[config.mk]
export PLATFORM = ihp-sg13g2
export DESIGN_NAME = demux_1a2_32bit_reg
export DESIGN_NICKNAME = d
export VERILOG_FILES = /design/src/rtl/demux_1a2_32bit_reg.sv
export SDC_FILE = /design/constraint.sdc
export NUM_CORES = 1
export LEC_CHECK = 0
export BUFFER_PORTS_ARGS = -buffer_cell sg13g2_buf_2
export CORE_UTILIZATION = 52
export DETAILED_ROUTE_END_ITERATION = 6
export HOLD_SLACK_MARGIN = 0.1
export PLACE_DENSITY = 0.81
export SYNTH_ARGS = -nofsm -noshare
export SYNTH_HDL_FRONTEND = slang
export SYNTH_SLANG_ARGS = --single-unit
[constraint.sdc]
create_clock -name clk_i -period 0.9 [get_ports clk_i]
set_input_delay 0.18 -clock clk_i [delete_from_list [all_inputs] [get_ports clk_i]]
set_output_delay 0.18 -clock clk_i [all_outputs]
set_load 0.02 [all_outputs]
[src/rtl/demux_1a2_32bit_reg.sv]
// Registered 1-to-2 demultiplexer with valid/ready handshake and a one-entry holding register per output.
// Optional per-output accepted-word counters are built when DEMUX_CNT_EN is defined.
//
// state | meaning
// EMPTY | holding register k has no word, OUTk_VALID=0
// FULL  | holding register k holds a word, OUTk_VALID=1
module demux_1a2_32bit_reg #(
   parameter int WIDTH = 32
`ifdef DEMUX_CNT_EN
   ,
   parameter int CNT_W = 16
`endif
) (
   input  logic             clk_i,
   input  logic             rst_n_i,
   input  logic             in_valid_i,
   output logic             in_ready_o,
   input  logic [WIDTH-1:0] in_data_i,
   input  logic             sel_i,
   output logic             out0_valid_o,
   input  logic             out0_ready_i,
   output logic [WIDTH-1:0] out0_data_o,
   output logic             out1_valid_o,
   input  logic             out1_ready_i,
   output logic [WIDTH-1:0] out1_data_o
`ifdef DEMUX_CNT_EN
   ,
   output logic [CNT_W-1:0] cnt0_o,
   output logic [CNT_W-1:0] cnt1_o
`endif
);

   typedef enum logic {EMPTY = 1'b0, FULL = 1'b1} hold_state_t;

   hold_state_t      state0_q, state0_d;
   hold_state_t      state1_q, state1_d;
   logic [WIDTH-1:0] data0_q, data0_d;
   logic [WIDTH-1:0] data1_q, data1_d;
   logic             in_xfer;
   logic             wr0, wr1;

   // Ready is a function of the selected register only, never of in_valid_i.
   always_comb begin
      in_ready_o = 1'b0;
      if (sel_i) in_ready_o = (state1_q == EMPTY) | out1_ready_i;
      else       in_ready_o = (state0_q == EMPTY) | out0_ready_i;
   end

   assign in_xfer = in_valid_i & in_ready_o;
   assign wr0     = in_xfer & ~sel_i;
   assign wr1     = in_xfer & sel_i;

   always_comb begin
      state0_d = state0_q;
      data0_d  = data0_q;
      if (wr0) begin
         state0_d = FULL;
         data0_d  = in_data_i;
      end else if ((state0_q == FULL) && out0_ready_i) begin
         state0_d = EMPTY;
      end
   end

   always_comb begin
      state1_d = state1_q;
      data1_d  = data1_q;
      if (wr1) begin
         state1_d = FULL;
         data1_d  = in_data_i;
      end else if ((state1_q == FULL) && out1_ready_i) begin
         state1_d = EMPTY;
      end
   end

   always_ff @(posedge clk_i) begin
      if (!rst_n_i) begin
         state0_q <= EMPTY;
         state1_q <= EMPTY;
         data0_q  <= '0;
         data1_q  <= '0;
      end else begin
         state0_q <= state0_d;
         state1_q <= state1_d;
         data0_q  <= data0_d;
         data1_q  <= data1_d;
      end
   end

   assign out0_valid_o = (state0_q == FULL);
   assign out1_valid_o = (state1_q == FULL);
   assign out0_data_o  = data0_q;
   assign out1_data_o  = data1_q;

`ifdef DEMUX_CNT_EN
   logic [CNT_W-1:0] cnt0_q, cnt0_d;
   logic [CNT_W-1:0] cnt1_q, cnt1_d;

   // Counters wrap naturally at 2^CNT_W.
   always_comb begin
      cnt0_d = cnt0_q;
      cnt1_d = cnt1_q;
      if (wr0) cnt0_d = cnt0_q + 1'b1;
      if (wr1) cnt1_d = cnt1_q + 1'b1;
   end

   always_ff @(posedge clk_i) begin
      if (!rst_n_i) begin
         cnt0_q <= '0;
         cnt1_q <= '0;
      end else begin
         cnt0_q <= cnt0_d;
         cnt1_q <= cnt1_d;
      end
   end

   assign cnt0_o = cnt0_q;
   assign cnt1_o = cnt1_q;
`endif

endmodule

======== After elaboration in Yosys (flattened, before gate mapping) ========
Index checks and enable logic that the tools add are counted.
storage, ports and cells
  register bits after elaboration ......... 66
  bits of input ports ..................... 38
  output and inout port bits .............. 67
operators by class
  reduce and logical (&&, ||, !) cells .... 4
  muxes and demuxes ....................... 5
  bitwise operators ....................... 8
operators by type and width
  operator             count
  $mux W1              5
  $reduce_bool A2 Y1   2
  $and A1 B1 Y1        3
  $not A1 Y1           3
  $logic_and A1 B1 Y1  2
  $or A1 B1 Y1         2

======== Logic depth before layout (Yosys ltp) ========
Gate-level depths: netlist of the first run.
  word-level depth ........................ 6
  depth in mapped cells ................... 5
  gate-level depth less buffers ........... 3

======== Least setup slack after synthesis of the first run ========
Ideal clock, no wire load.
  kind .................................... flip-flop to flip-flop
  start point ............................. reg state0_q, in the netlist out0_valid_o
  end point ............................... reg data0_q[0], in the netlist out0_data_o[0]
  setup slack ............................. 87 ps
  stages on the path, launching flop included .. 6
  arrival time ............................ 695 ps
  cell sequence ........................... dfrbpq_1 -> nand2b_2 -> nand3b_1 -> buf_8 -> buf_16 -> mux2_1
between the ends
  cells in the longest elaborated chain, start to end .. 5
ends and longest elaborated chain
  item                      RTL line  text
  start: declaration        35        hold_state_t state0_q, state0_d;
  start signal: assignment  82        state0_q <= state0_d;
  $not A1 Y1                46        else in_ready_o = (state0_q == EMPTY) | out0_ready_i;
  $or A1 B1 Y1              46
  $mux W1                   45        if (sel_i) in_ready_o = (state1_q == EMPTY) | out1_ready_i;
  $and A1 B1 Y1             49        assign in_xfer = in_valid_i & in_ready_o;
  $and A1 B1 Y1             50        assign wr0 = in_xfer & ~sel_i;
  end signal: assignment    84        data0_q <= data0_d;
  end: declaration          37        logic [WIDTH-1:0] data0_q, data0_d;
No other way between the ends.
A chain may end at the register's enable or synchronous reset.

======== Worst setup path in the final report of the first run ========
  start point ............................. reg state0_q, in the netlist out0_valid_o
  end point ............................... out in_ready_o
between the ends
  cells in the longest elaborated chain, start to end .. 3
ends and longest elaborated chain
  item              RTL line  text
  $not A1 Y1        46
  $or A1 B1 Y1      46
  $mux W1           45
  end: declaration  17        output logic in_ready_o,
No other way between the ends.

==> results.yml, run 1 <==
grt:
  antenna_found_initial: 0
  grt_pass1_vias: 2431
  grt_max_degree: 17
  grt_pass1_wl_um: 16820
  track_usage_pct: 7.810
  grt-ovfl-total: 0
sta:
  drv_fanout: 1
  finClkSkew_ns: 0.003643
  rsz0062_at_grt: "yes"
  timing.fmax_mhz: 1027
  setup_viol: 30
  maxSlewHeadroom_pct: 92.52
  fin_crit_sh_pct: 108.2
  fin_ws_ns: -0.07367
  drv_slew: 0
  final.min_clock_period_ns: 0.9737
  finalHoldViolations: 0
  worstMarginPinSlew_ns: 0.1874
clock_tree:
  clk_latency_ns: 0.33
  root_buffer: "buf_4"
  htree_levels: 4
  path_clk_slew_ns: 0.03
  numCtsBuffers: 17
  clock_path_buffers: 2
  clkSinkCount: 66
  cts_tree: "done"
pwr:
  p_leak_nw: 237.0
  fin_total_pwr_mw: 7.142
  ir_worst_vdd_uv: 10260
  power-per-cell-area_nw_per_um2: 897.8
floorplan:
  core_sq_um: 10730
  die_y_um: 140.5
  dieArea_sq_um: 19740
  start_util_pct: 53.93
  fp-row-count: 27
  taps: 0
  dieWidth_um: 140.5
  io_pins: 105
cells_and_area:
  nets: 508
  drive_above_1_share_pct: 32.57
  final_area_sq_um: 7954
  layout_common_cells: "113 x buf_2, 96 x and2_1, 66 x tiehi"
  syn_to_final_growth_pct: 37.47
  diodes: 0
  layout_commonest_cell: "buf_2"
critical_path:
  crit_required_ns: 0.72
  critPathMaxStageDelay_ns: 0.19
  critPathKind: "flip-flop to output port"
  crit_fanout: 2
  worstSetupEndpointType: "output port"
  path_cells: "nand2b_2 > mux2_2 > buf_8"
  crit_path_start_kind: "flip-flop"
  arrival_ns: 0.79
  slowest_stage: "dfrbpq_1"
synthesis:
  ys_warn_count: 1
  syn_avg_cell_area_sq_um: 22.78
  netlist_instances: 254
  synthesis.area_sq_um: 5786
  ys_ff_latch: 66
  yosysSeqAreaShare_pct: 55.88
  yosys.cell_types.count: 15
route:
  vias: 2232
  wl_metal3_um: 4469
  wl_metal4_um: 122
  ant_nets: 0
  routed_wl_um: 10890
  wl_metal2_um: 6297
  drc: 0
  drtIter0Drc: 88
  via_per_inst: 4.631
  drtPass1Iterations: 4
  wl_per_cell_um: 22.59
outcome:
  failed_checks: "fanout limit, setup timing"
  status: "finished, violations left"
placed_design:
  preCtsSetupSlack_ns: -0.06983
  io_buffers: 104
  place_hpwl_um: 8702
  dpl_cell_area_sq_um: 7292
  place_congestion: 0.5101
job:
  cap_violations: 0
hold_path:
  min_path_type: "primary input to flip-flop"
worst paths after layout:
kind / startpoint / endpoint / slack [ns] / cells past startpoint
max: out0_valid_o / in_ready_o / -0.07 / 3
min: in_data_i[29] / out0_data_o[29] / 0.12 / 3
max reg2reg: out0_valid_o / out0_data_o[26] / -0.02 / 7
min reg2reg: out1_data_o[5] / out1_data_o[5] / 0.38 / 2
cell type report:
| class | count | area (sq um) |
|---|---|---|
| clock inverter | 14 | 76.20 |
| clock buffer | 17 | 391.9 |
| timing repair buffer | 151 | 1640 |
| fill | 474 | 2774 |
| tie | 66 | 479.0 |
| inverter | 1 | 5.443 |
| sequential | 66 | 3235 |
| multi-input combinational | 167 | 2126 |
stage by stage:
step	hold WS (ns)	TNS [ns]	instances	util (%)
4_1_cts	0.1037	-0.3520	474	72.94
2_1_floorplan	0.3358	0	319	-
3_3_place_gp	0.3612	-0.9483	442	67.97
3_5_place_dp	0.3715	-1.787	442	67.97
6_report	0.1191	-0.3899	482	74.14
5_1_grt	0.1028	-3.034	482	74.14
synthesized netlist by cell type (all sizes together):
| master | n | area, sq um |
|---|---|---|
| nand3b | 1 | 12.70 |
| nand3 | 1 | 9.072 |
| dfrbpq | 66 | 3233 |
| and2 | 96 | 870.9 |
| inv | 1 | 5.443 |
| tiehi | 1 | 7.258 |
| nand2b | 2 | 29.03 |
| a21oi | 2 | 18.14 |
| mux2 | 65 | 1187 |
| buf | 19 | 413.7 |
sequential cells by signal, indices dropped and copies added (netlist names):
signal / count
out0_valid_o: 1
out1_data_o: 32
out1_valid_o: 1
out0_data_o: 32
where the power goes:
part / switching, mW / internal [mW]
registers: 0.0470 / 4.15
clock network: 0.847 / 1.38
logic: 0.322 / 0.392
total: 1.22 / 5.93
cell families after synthesis:
| logic type | count (synthesis) | share of synthesized area [%] |
|---|---|---|
| AO/OA/AOI/OAI | 2 | 0.3136 |
| buffers and inverters | 20 | 7.244 |
| flip-flops | 66 | 55.88 |
| multiplexers | 65 | 20.51 |
| other | 1 | 0.1254 |
| AND/OR/NAND/NOR | 100 | 15.93 |
what timing repair did:
action	CTS	global route
hold buffers	0	2
gates resized for setup	7	12
endpoints found under the hold margin	0	2
setup buffers	3	6
pin swaps	1	1
endpoints found under the setup margin	1	61
critical path: cells and delay by family, from the launching register on:
kind | cells | cell delay [ns]
muxes | 1 | 0.14
DFF | 1 | 0.19
buffers and inverters | 1 | 0.08
and+or+nand+nor | 1 | 0.05
per-layer routing:
| metal | vias up | global-route usage (%) | share of wire [%] |
|---|---|---|---|
| Metal5 | - | 0 | 0 |
| Metal4 | 0 | 0 | 1.1 |
| Metal3 | 17 | 11.31 | 41 |
| Metal2 | 945 | 21.11 | 58 |
| Metal1 | 1270 | - | - |
(Power assumes the default switching activity.)
==> inputs of run 2 (changes only) <==
--- a/config.mk
+++ b/config.mk
@@ -6,10 +6,12 @@
 export NUM_CORES = 1
 export LEC_CHECK = 0
 export BUFFER_PORTS_ARGS = -buffer_cell sg13g2_buf_2
-export CORE_UTILIZATION = 52
+export CELL_PAD_IN_SITES_DETAIL_PLACEMENT = 0
+export CELL_PAD_IN_SITES_GLOBAL_PLACEMENT = 1
+export CORE_UTILIZATION = 43
 export DETAILED_ROUTE_END_ITERATION = 6
 export HOLD_SLACK_MARGIN = 0.1
-export PLACE_DENSITY = 0.81
+export PLACE_DENSITY_LB_ADDON = 0.1
 export SYNTH_ARGS = -nofsm -noshare
 export SYNTH_HDL_FRONTEND = slang
 export SYNTH_SLANG_ARGS = --single-unit
==> run 2 against run 1 <==
  * The run still ends with fanout limit, setup timing unresolved
  * Routed wire length decreased by 2.4%
  * Sequential cell count unchanged
  * Clock-buffer cell count is the same
  * Combinational power up 5.6%
  * Core utilization shrank 12 points
  * Clock power hardly changed
  * Highest routed layer unchanged
  * Critical endpoint unchanged
  * Total power up 0.55%
  * Maximum frequency shrank 1.0%
  * Register-to-register slack better by 0.02 ns
  * Sequential share of layout area is 1.2 points lower
==> results.yml, run 2 (same netlist as run 1, synthesis figures left out) <==
cells_and_area:
  fin_util_pct: 62.46
  fillers: 689
  layout_commonest_cell: "buf_2"
  layout_common_cells: "109 x buf_2, 96 x and2_1, 66 x tiehi"
  syn_to_final_growth_pct: 41.61
  nets: 514
  drive_above_1_share_pct: 32.38
  diodes: 0
sta:
  timing.fmax_mhz: 1016
  final.min_clock_period_ns: 0.9838
  finalHoldViolations: 0
  maxSlewHeadroom_pct: 92.46
  hold_slack_ns: 0.1191
  fin_crit_sh_pct: 109.3
  drv_slew: 0
  drv_fanout: 1
  rsz0062_at_grt: "yes"
  finClkSkew_ns: 0.002023
  fin_ws_ns: -0.08380
  tns_ns: -0.08555
  worstMarginPinSlew_ns: 0.1891
  setup_viol: 3
clock_tree:
  clock_path_buffers: 2
  clk_latency_ns: 0.33
  clkSinkCount: 66
  path_clk_slew_ns: 0.03
  root_buffer: "buf_4"
  numCtsBuffers: 17
  cts_tree: "done"
  htree_levels: 4
route:
  drtPass1Iterations: 4
  ant_nets: 0
  routed_wl_um: 10630
  wl_metal4_um: 21
  wl_per_cell_um: 21.78
  wl_metal2_um: 6136
  via_per_inst: 4.338
  drc: 0
  drtIter0Drc: 51
  wl_metal3_um: 4471
  vias: 2117
job:
  cap_violations: 0
critical_path:
  crit_fanout: 2
  worstSetupEndpointType: "output port"
  arrival_ns: 0.80
  critPathKind: "flip-flop to output port"
  crit_required_ns: 0.72
  crit_path_start_kind: "flip-flop"
pwr:
  p_leak_nw: 368.0
  fin_total_pwr_mw: 7.181
  ir_worst_vdd_uv: 9342
  power-per-cell-area_nw_per_um2: 876.4
hold_path:
  min_path_type: "primary input to flip-flop"
placed_design:
  io_buffers: 104
  place_hpwl_um: 8232
  preCtsSetupSlack_ns: -0.04335
  place_congestion: 0.5058
grt:
  grt-ovfl-total: 0
  grt_pass1_wl_um: 15560
  track_usage_pct: 6.296
  antenna_found_initial: 0
  grt_max_degree: 17
  grt_pass1_vias: 2333
floorplan:
  taps: 0
  io_pins: 105
  die_y_um: 151
  start_util_pct: 44.11
  core_sq_um: 13120
  dieArea_sq_um: 22800
  fp-row-count: 30
  dieWidth_um: 151
outcome:
  status: "finished, violations left"
  failed_checks: "fanout limit, setup timing"
run 2: cell types whose count changed in the layout (fill, tap and decap cells not counted), sizes merged:
| cell | previous run | this run |
|---|---|---|
| dlygate4sd3 | 2 | 6 |
| buf | 166 | 168 |
run 2: path summary, 6_finish.rpt:
check / startpoint / end / slack (ns) / cells after the start
min: in_data_i[0] / out1_data_o[0] / 0.12 / 3
max: out1_valid_o / in_ready_o / -0.08 / 3
min reg2reg: out0_data_o[14] / out0_data_o[14] / 0.38 / 2
max reg2reg: out0_valid_o / out0_data_o[19] / 0 / 7
run 2: routing by layer:
metal	global-route usage, %	share of wire (%)
Metal2	16.06	58
Metal3	9.820	42
Metal4	0	0.20
Metal5	0	0
run 2: timing repair:
action,in CTS,in global routing
setup buffers,4,6
pin swaps,1,1
gates resized for setup,6,21
hold buffers,1,5
setup endpoints to repair,1,60
hold endpoints to repair,2,6
run 2: stage by stage:
stage	instances	cell area, sq um
after global placement	443	7272
after detailed placement	443	7272
final	488	8194
after floorplan	319	6258
after global routing	488	8194
after CTS	477	7806
run 2: worst max-delay path: stages, from the launching register on:
cell,delay [ns]
dfrbpq_2,0.20
nand2b_2,0.05
mux2_2,0.14
buf_8,0.08
run 2: where the power goes:
part	internal, mW	switching, mW	total (mW)
clock	1.38	0.845	2.23
combinational	0.435	0.319	0.754
sequential	4.15	0.0466	4.20
run 2: layout make-up:
| class | instances | area (sq um) | share of cell area (%) |
|---|---|---|---|
| Sequential cell | 66 | 3237 | 39.50 |
| Tie cell | 66 | 479.0 | 5.846 |
| Clock inverter | 14 | 76.20 | 0.9300 |
| Timing Repair Buffer | 157 | 1878 | 22.92 |
| Clock buffer | 17 | 391.9 | 4.783 |
| Multi-Input combinational cell | 167 | 2126 | 25.95 |
| Inverter | 1 | 5.443 | 0.06643 |
==> inputs of run 3 (changes only) <==
--- a/config.mk
+++ b/config.mk
@@ -10,8 +10,10 @@
 export CELL_PAD_IN_SITES_GLOBAL_PLACEMENT = 1
 export CORE_UTILIZATION = 43
 export DETAILED_ROUTE_END_ITERATION = 6
+export GPL_ROUTABILITY_DRIVEN = 0
 export HOLD_SLACK_MARGIN = 0.1
 export PLACE_DENSITY_LB_ADDON = 0.1
+export REMOVE_ABC_BUFFERS = 1
 export SYNTH_ARGS = -nofsm -noshare
 export SYNTH_HDL_FRONTEND = slang
 export SYNTH_SLANG_ARGS = --single-unit
==> run 3 against run 2 <==
  * The flow still finishes with violations (fanout limit, setup timing)
  * Total power decreased by 0.78%
  * Via count increased by 6.0%
  * Clock-buffer cell count unchanged
  * Clock power about the same
  * Critical endpoint unchanged
  * Largest cell class unchanged
  * Highest routed layer unchanged
==> results.yml, run 3 (same netlist as run 1, synthesis figures left out) <==
critical_path:
  reg2reg_setup_slack_ns: -0.02
  path_buf_inv: 1
  crit_end: "in_ready_o"
  critPathKind: "flip-flop to output port"
  critPathMaxStageDelay_ns: 0.19
  worstSetupEndpointType: "output port"
  path_delay_family: "flip-flops"
  crit-reg2reg-capture: "out0_data_o[18]"
  crit_required_ns: 0.72
  r2r_cells: 6
  slowest_stage: "dfrbpq_2"
  reg2reg_from: "out0_valid_o"
  startpoint: "out0_valid_o"
  crit_fanout: 2
  path_depth: 3
  arrival_ns: 0.80
  path_cells: "nand2b_2 > mux2_2 > buf_8"
  crit_path_start_kind: "flip-flop"
cells_and_area:
  layout_common_cells: "109 x buf_2, 96 x and2_1, 66 x tiehi"
  nets: 505
  layout_commonest_cell: "buf_2"
  fin_util_pct: 60.04
  drive_above_1_share_pct: 31.32
  diodes: 0
  syn_to_final_growth_pct: 36.12
  final_area_sq_um: 7876
clock_tree:
  numCtsBuffers: 17
  clkSinkCount: 66
  cts_tree: "done"
  htree_levels: 4
  clock_path_buffers: 2
  clk_latency_ns: 0.33
  path_clk_slew_ns: 0.03
  root_buffer: "buf_4"
sta:
  drv_slew: 0
  finClkSkew_ns: 0.003720
  timing.fmax_mhz: 1018
  hold_slack_ns: 0.1180
  drv_fanout: 1
  fin_ws_ns: -0.08230
  finalHoldViolations: 0
  maxSlewHeadroom_pct: 92.47
  setup_viol: 20
  worstMarginPinSlew_ns: 0.1889
  final.min_clock_period_ns: 0.9823
  rsz0062_at_grt: "yes"
  fin_crit_sh_pct: 109.1
grt:
  antenna_found_initial: 0
  track_usage_pct: 6.702
  grt-ovfl-total: 0
  grt_pass1_vias: 2544
  grt_pass1_wl_um: 16500
  grt_max_degree: 17
floorplan:
  core_sq_um: 13120
  dieArea_sq_um: 22800
  fp-row-count: 30
  io_pins: 105
  dieWidth_um: 151
  die_y_um: 151
  taps: 0
  start_util_pct: 44.11
outcome:
  failed_checks: "fanout limit, setup timing"
  status: "finished, violations left"
route:
  routed_wl_um: 10930
  drtPass1Iterations: 4
  drtIter0Drc: 50
  vias: 2243
  drc: 0
  ant_nets: 0
  via_per_inst: 4.683
  wl_per_cell_um: 22.82
placed_design:
  place_hpwl_um: 8562
  preCtsSetupSlack_ns: -0.05937
  dpl_cell_area_sq_um: 7209
  io_buffers: 104
job:
  cap_violations: 0
hold_path:
  min_path_type: "primary input to flip-flop"
pwr:
  ir_worst_vdd_uv: 22090
  p_leak_nw: 379.9
  power-per-cell-area_nw_per_um2: 904.6
[run 3: cell count changes in the layout (fill, tap and decap cells not counted), sizes merged]
cell | previous run | this run
buf | 168 | 159
[run 3: tightest hold or removal path, stage by stage]
cell and delay, ns:
buf_2 0.06, and2_1 0.07, mux2_1 0.11
[run 3: what timing repair did]
| action | 4_1_cts | 5_1_grt |
|---|---|---|
| pin swaps | 2 | 1 |
| setup buffers | 3 | 4 |
| hold buffers | 0 | 6 |
| setup endpoints to repair | 1 | 62 |
| gates resized for setup | 5 | 2 |
| endpoints found under the hold margin | 0 | 7 |
[run 3: power breakdown]
part | switching [mW] | internal, mW | total (mW)
clock | 0.852 | 1.38 | 2.24
combinational | 0.314 | 0.377 | 0.691
sequential | 0.0469 | 4.15 | 4.20
total | 1.21 | 5.91 | 7.13
[run 3: worst min-delay path by stage]
stage / startpoint / end / cells after the start
after floorplan: rst_n_i / out0_valid_o / 2
after global placement: out1_data_o[17] / out1_data_o[17] / 2
after detailed placement: out0_data_o[11] / out0_data_o[11] / 2
after CTS: in_data_i[31] / out0_data_o[31] / 3
after global routing: in_data_i[15] / out0_data_o[15] / 3
final: in_data_i[1] / out0_data_o[1] / 3
[run 3: layout make-up]
class / count / area, sq um
fill: 713 / 5242
sequential: 66 / 3237
multi-input combinational: 167 / 2126
timing repair buffer: 148 / 1560
tie: 66 / 479.0
clock buffer: 17 / 391.9
clock inverter: 14 / 76.20
inverter: 1 / 5.443
[run 3: per-layer routing]
| layer | wire (um) | global-route usage (%) |
|---|---|---|
| Metal5 | 0 | 0 |
| Metal4 | 22 | 0 |
| Metal3 | 5000 | 11.51 |
| Metal2 | 5909 | 15.74 |
[run 3: per-stage QoR]
stage | power (mW) | std cells | setup TNS, ns
2_1_floorplan | 4.592 | 300 | -54.92
3_3_place_gp | 4.887 | 437 | -1.290
3_5_place_dp | 4.895 | 437 | -1.883
4_1_cts | 7.169 | 469 | -0.2739
5_1_grt | 7.408 | 479 | -2.138
6_report | 7.125 | 479 | -0.1765
